`config.mk`:
```
export PLATFORM = asap7
export DESIGN_NAME = moving_average_filter
export DESIGN_NICKNAME = d
export VERILOG_FILES = /design/src/rtl/moving_average_filter.sv
export SDC_FILE = /design/constraint.sdc
export NUM_CORES = 1
export LEC_CHECK = 0
export BUFFER_PORTS_ARGS = -buffer_cell BUFx2_ASAP7_75t_R
export CAP_MARGIN = 10
export CORE_ASPECT_RATIO = 1.75
export CORE_UTILIZATION = 50
export CORNER = BC
export DETAILED_ROUTE_END_ITERATION = 7
export GPL_TIMING_DRIVEN = 0
export PLACE_DENSITY = 0.74
export SYNTH_ARGS = -nofsm -noshare
export SYNTH_HDL_FRONTEND = slang
export SYNTH_SLANG_ARGS = --single-unit
```
`constraint.sdc`:
```
# times in ps, capacitances in fF
create_clock -name CLOCK_50 -period 335 [get_ports CLOCK_50]
set_input_delay 33.5 -clock CLOCK_50 [delete_from_list [all_inputs] [get_ports CLOCK_50]]
set_output_delay 33.5 -clock CLOCK_50 [all_outputs]
set_load 3 [all_outputs]
```
`src/rtl/moving_average_filter.sv`:
```
// Stereo running-sum moving-average filter with a per-channel circular buffer.
// Supports valid/ready handshakes, bypass, buffer flush and a primed flag.
//  state | meaning
//  FLUSH | zero one buffer entry per cycle; sums/ptr/fill held at zero
//  IDLE  | in_ready=1, accept a pair or start a flush on clear
//  ACC   | update running sums and buffer, load outputs
//  OUT   | out_valid=1, hold outputs until out_ready
module moving_average_filter #(
   parameter int DATA_W    = 24,
   parameter int LOG2_TAPS = 3
) (
   input  logic                     CLOCK_50,
   input  logic                     reset_n,
   input  logic                     bypass,
   input  logic                     clear,
   input  logic                     in_valid,
   output logic                     in_ready,
   input  logic signed [DATA_W-1:0] in_left,
   input  logic signed [DATA_W-1:0] in_right,
   output logic                     out_valid,
   input  logic                     out_ready,
   output logic signed [DATA_W-1:0] out_left,
   output logic signed [DATA_W-1:0] out_right,
   output logic                     primed
);

   localparam int TAPS  = 1 << LOG2_TAPS;
   localparam int SUM_W = DATA_W + LOG2_TAPS;
   localparam logic [LOG2_TAPS:0]   FILL_MAX = (LOG2_TAPS + 1)'(TAPS);
   localparam logic [LOG2_TAPS-1:0] LAST_IDX = LOG2_TAPS'(TAPS - 1);

   localparam logic [1:0] FLUSH = 2'd0;
   localparam logic [1:0] IDLE  = 2'd1;
   localparam logic [1:0] ACC   = 2'd2;
   localparam logic [1:0] OUT   = 2'd3;

   logic [1:0]                state;
   logic [LOG2_TAPS-1:0]      flush_idx;
   logic [LOG2_TAPS-1:0]      ptr;
   logic [LOG2_TAPS:0]        fill;
   logic                      byp_q;
   logic                      pend_clear;
   logic signed [DATA_W-1:0]  new_l, new_r, old_l, old_r;
   logic signed [SUM_W-1:0]   sum_l, sum_r;
   logic signed [SUM_W-1:0]   ext_new_l, ext_new_r, ext_old_l, ext_old_r;
   logic signed [SUM_W-1:0]   next_sum_l, next_sum_r, avg_l, avg_r;
   logic signed [DATA_W-1:0]  buf_l [TAPS];
   logic signed [DATA_W-1:0]  buf_r [TAPS];

   assign in_ready  = (state == IDLE);
   assign out_valid = (state == OUT);
   assign primed    = (fill == FILL_MAX);

   // Sum is LOG2_TAPS bits wider than a sample, so it cannot overflow.
   always_comb begin
      ext_new_l  = {{LOG2_TAPS{new_l[DATA_W-1]}}, new_l};
      ext_new_r  = {{LOG2_TAPS{new_r[DATA_W-1]}}, new_r};
      ext_old_l  = {{LOG2_TAPS{old_l[DATA_W-1]}}, old_l};
      ext_old_r  = {{LOG2_TAPS{old_r[DATA_W-1]}}, old_r};
      next_sum_l = sum_l + ext_new_l - ext_old_l;
      next_sum_r = sum_r + ext_new_r - ext_old_r;
      avg_l      = next_sum_l >>> LOG2_TAPS;
      avg_r      = next_sum_r >>> LOG2_TAPS;
   end

   always_ff @(posedge CLOCK_50) begin
      if (state == FLUSH) begin
         buf_l[flush_idx] <= '0;
         buf_r[flush_idx] <= '0;
      end else if (state == ACC) begin
         buf_l[ptr] <= new_l;
         buf_r[ptr] <= new_r;
      end
   end

   always_ff @(posedge CLOCK_50) begin
      if (!reset_n) begin
         state      <= FLUSH;
         flush_idx  <= '0;
         ptr        <= '0;
         sum_l      <= '0;
         sum_r      <= '0;
         fill       <= '0;
         out_left   <= '0;
         out_right  <= '0;
         pend_clear <= 1'b0;
         byp_q      <= 1'b0;
         new_l      <= '0;
         new_r      <= '0;
         old_l      <= '0;
         old_r      <= '0;
      end else begin
         case (state)
            FLUSH: begin
               sum_l      <= '0;
               sum_r      <= '0;
               ptr        <= '0;
               fill       <= '0;
               pend_clear <= 1'b0;
               if (flush_idx == LAST_IDX) begin
                  flush_idx <= '0;
                  state     <= IDLE;
               end else begin
                  flush_idx <= flush_idx + LOG2_TAPS'(1);
               end
            end
            IDLE: begin
               // Zero fill on entry so primed drops in the first flush cycle.
               if (clear) begin
                  state     <= FLUSH;
                  flush_idx <= '0;
                  sum_l     <= '0;
                  sum_r     <= '0;
                  ptr       <= '0;
                  fill      <= '0;
               end else if (in_valid) begin
                  new_l <= in_left;
                  new_r <= in_right;
                  old_l <= buf_l[ptr];
                  old_r <= buf_r[ptr];
                  byp_q <= bypass;
                  state <= ACC;
               end
            end
            ACC: begin
               sum_l <= next_sum_l;
               sum_r <= next_sum_r;
               ptr   <= ptr + LOG2_TAPS'(1);
               if (fill != FILL_MAX) fill <= fill + (LOG2_TAPS + 1)'(1);
               if (byp_q) begin
                  out_left  <= new_l;
                  out_right <= new_r;
               end else begin
                  out_left  <= avg_l[DATA_W-1:0];
                  out_right <= avg_r[DATA_W-1:0];
               end
               if (clear) pend_clear <= 1'b1;
               state <= OUT;
            end
            OUT: begin
               if (out_ready) begin
                  pend_clear <= 1'b0;
                  if (pend_clear || clear) begin
                     state     <= FLUSH;
                     flush_idx <= '0;
                     sum_l     <= '0;
                     sum_r     <= '0;
                     ptr       <= '0;
                     fill      <= '0;
                  end else begin
                     state <= IDLE;
                  end
               end else if (clear) begin
                  pend_clear <= 1'b1;
               end
            end
            default: state <= FLUSH;
         endcase
      end
   end

endmodule

```
==> reports/results.ini <==
[clock_network]
htreeDepth = 1
cts_tree = built
numCtsBuffers = 27
root_buffer = BUFx8
insertion_delay_ps = 81
cts.clk_slew.worst_paths_ps = 21
clock-sinks = 596
clock_path_buffers = 3

[flow_run]
max_cap_viol_count = 0

[timing]
relSlewSlack = 0.692
setup_slack_ps = -20.5
hold_viol = 0
setup_viol = 6
worst_pin_slew_ps = 98.4
rsz0062_at_grt = yes
slew_violations = 0
holdWs_ps = 7.86
fin_crit_sh = 1.06
skew_ps = 12.2
fin_crit_ps = 356
max_freq_mhz = 2810
fin_tns_setup_ps = -92.8

[detailed_routing]
dr_total_vias = 32500
drt_wl_total_mm = 11.5
viasPerCell = 7.72
dr.pass1.iters = 4
ant_nets = 0
remaining_drc_errors = 0
avgRoutedWirePerCell_um = 2.74
first_iter_violations = 633

[critical_path]
critical-path-top-delay-family = compound AO/OA/AOI/OAI gates
cpMaxStageDelayCell = DFFHQNx2
cp.required_ps = 402
cp.arrival_ps = 423
path_max_fanout = 3
worstSetupEndpointType = register
path_cells = FAx1, INVx1, FAx1, OA22x2, AO221x1, AO32x1, AO21x2, AO221x2, AOI211x1, OA21x2, XNOR2x1, AO221x1
slowest_delay_ps = 48
worst-path-buf-inv = 1
cp-start-kind = register
worstSetupPathType = register to register

[global_route]
grt_overflow = 0
grt_pass1_wl_mm = 16.8
grt_pass1_vias = 29500
grt_use_total = 0.134
grt_start_max_net_pins = 32

[layout]
final_area_um2 = 492
n_fill_cell = 4507
num_antenna_cells = 0
drive_gt1_frac = 0.328
nNetsFinal = 4010
syn2layout_area_growth_pct = 11.0
layout.cells.non_filler = 4214

[logic_synthesis]
netlist_instances = 3527
yosys.area.top_type = DFFHQNx1
synth.area.top_cells = DFFHQNx1 (39%), AO21x1 (10%), NOR2x1 (8.6%), OA211x2 (8.1%), NAND2x1 (6.4%)
synth_area_um2 = 443
synth-seq-area-share = 0.392
syn_avg_cell_area_um2 = 0.126
yosys_warnings = 1
netlist.area_leader.share = 0.392
yosys.cell_types.count = 38
synth_nets = 3633
ys_ff_latch = 596

[place]
placed_cell_area_um2 = 459
io_buffers = 104
routabilityCongestion = 0.606
dp_cells = 3921
dp_hpwl_mm = 8.89

[floorplan]
ios = 105
start_util = 0.504
die_area_um2 = 1010
core_um2 = 879
num_rows = 145
die_w_um = 24.5
fp.dieH_um = 41.4

[min_path]
hp-class = input port to register

[run_status]
status = finished with violations
violations = negative setup slack

[pwr]
vdd_drop_max_uv = 7810
powerDensity_nw_per_um2 = 14300
power_leakage_nw = 348
power_mw = 7.04

power breakdown:
group / internal (mW) / total [mW] / switching, mW
combinational: 0.758 / 1.31 / 0.553
sequential: 3.43 / 3.77 / 0.331
clock: 0.948 / 1.97 / 1.02
repair_timing:
| item | CTS | global route |
|---|---|---|
| gates resized for setup | 11 | 8 |
| hold buffers | 156 | 0 |
| setup endpoints to repair | 57 | 39 |
| setup buffers | 65 | 23 |
| endpoints found under the hold margin | 55 | 0 |
| pin swaps | 40 | 43 |
cells in the mapped netlist:
| cell | instances |
|---|---|
| DFFHQNx1 | 596 |
| AO21x1 | 519 |
| NOR2x1 | 434 |
| INVx1 | 357 |
| NAND2x1 | 326 |
| OA211x2 | 306 |
| BUFx2 | 256 |
| OR3x1 | 119 |
| AND3x1 | 112 |
| AND2x2 | 99 |
| XOR2x2 | 63 |
| FAx1 | 52 |
| AO32x1 | 40 |
| XNOR2x2 | 40 |
| MAJx2 | 38 |
| OR2x2 | 33 |
| OAI22x1 | 30 |
| AOI211x1 | 19 |
| OA21x2 | 18 |
| AO221x1 | 16 |
| AOI21x1 | 12 |
| AND4x1 | 7 |
| AO22x1 | 5 |
| OAI21x1 | 5 |
| OR4x1 | 5 |
| OA22x2 | 3 |
| XNOR2x1 | 3 |
| AO31x2 | 2 |
| BUFx3 | 2 |
| OR2x4 | 2 |
| AND2x4 | 1 |
| AO21x2 | 1 |
| AO222x2 | 1 |
| AOI221x1 | 1 |
| BUFx4 | 1 |
| BUFx6f | 1 |
| OA221x2 | 1 |
| OA31x2 | 1 |
per-layer routing:
metal | up-vias | wire [µm] | track usage
M1 | 12400 | - | -
M5 | 2 | 456 | 0.0365
M2 | 18100 | 3560 | 0.257
M6 | 0 | 0 | 0
M3 | 1806 | 6610 | 0.331
M4 | 204 | 918 | 0.0126
M7 | - | 0 | 0
per-stage QoR:
step / utilization / worst slack [ps]
after global routing: 0.559 / -28.4
after detailed placement: 0.522 / -47.4
after floorplan: - / -7.31
after CTS: 0.557 / -17.2
final: 0.559 / -20.5
after global placement: 0.522 / -45.9
placed cells by master, fill, tap and decap left out, drive strengths merged, types with 2 or more instances in the layout:
cell type	n
NOR2	434
AND2	100
FA	52
DFFHQN	596
OAI22	30
OA22	3
AO221	16
AOI21	12
BUF	641
OR3	119
OR4	5
OA21	18
XOR2	63
AO32	40
OAI21	5
CKINVDC	5
MAJ	38
AO22	5
AND4	7
XNOR2	43
AO31	2
INV	368
AND3	112
OR2	35
AO21	520
AOI211	19
OA211	306
NAND2	326
final timing paths:
kind / startpoint / slack [ps] / end / cells past startpoint
worst max-delay path: new_l[1]$_SDFFE_PN0P_ / -21 / out_left[23]$_SDFFE_PN0P_ / 12
worst min-delay path: in_right[2] / 8 / new_r[2]$_SDFFE_PN0P_ / 5
worst max register to register: new_l[1]$_SDFFE_PN0P_ / -21 / out_left[23]$_SDFFE_PN0P_ / 12
worst min register to register: out_right[5]$_SDFFE_PN0P_ / 40 / out_right[5]$_SDFFE_PN0P_ / 1
logic make-up after synthesis:
logic type      Yosys count  share of synthesized area
compound gates          980                      0.230
xor+xnor                106                     0.0385
fa+ha+maj                90                     0.0352
buf+inv                 617                     0.0783
flops                   596                      0.392
simple gates           1138                      0.225
flip-flops by register name (all words and copies together) (netlist names):
name and count:
buf_l 192, buf_r 192, byp_q 1, fill 4
flush_idx 3, new_l 24, new_r 24, old_l 24
old_r 24, out_left 24, out_right 24, pend_clear 1
ptr 3, state 2, sum_l 27, sum_r 27
final cells by class:
| type | instances | area, µm² | share of cell area |
|---|---|---|---|
| buffer | 260 | 19.1 | 0.0388 |
| clock buffer | 33 | 10.4 | 0.0212 |
| clock inverter | 16 | 2.92 | 0.00593 |
| inverter | 357 | 15.6 | 0.0318 |
| multi-input combinational | 2314 | 235 | 0.477 |
| sequential | 596 | 174 | 0.354 |
| tap | 290 | 8.46 | 0.0172 |
| timing repair buffer | 348 | 26.7 | 0.0542 |
worst register-to-register path, delay by kind of cell, from the launching register on:
family	cells	stage delay, ps
DFF	1	48
AOI/OAI and AO/OA	8	195
adders and majority gates	2	70
buffers and inverters	1	16
xor gates and xnor gates	1	17
Power figures use the tool's default switching activity.
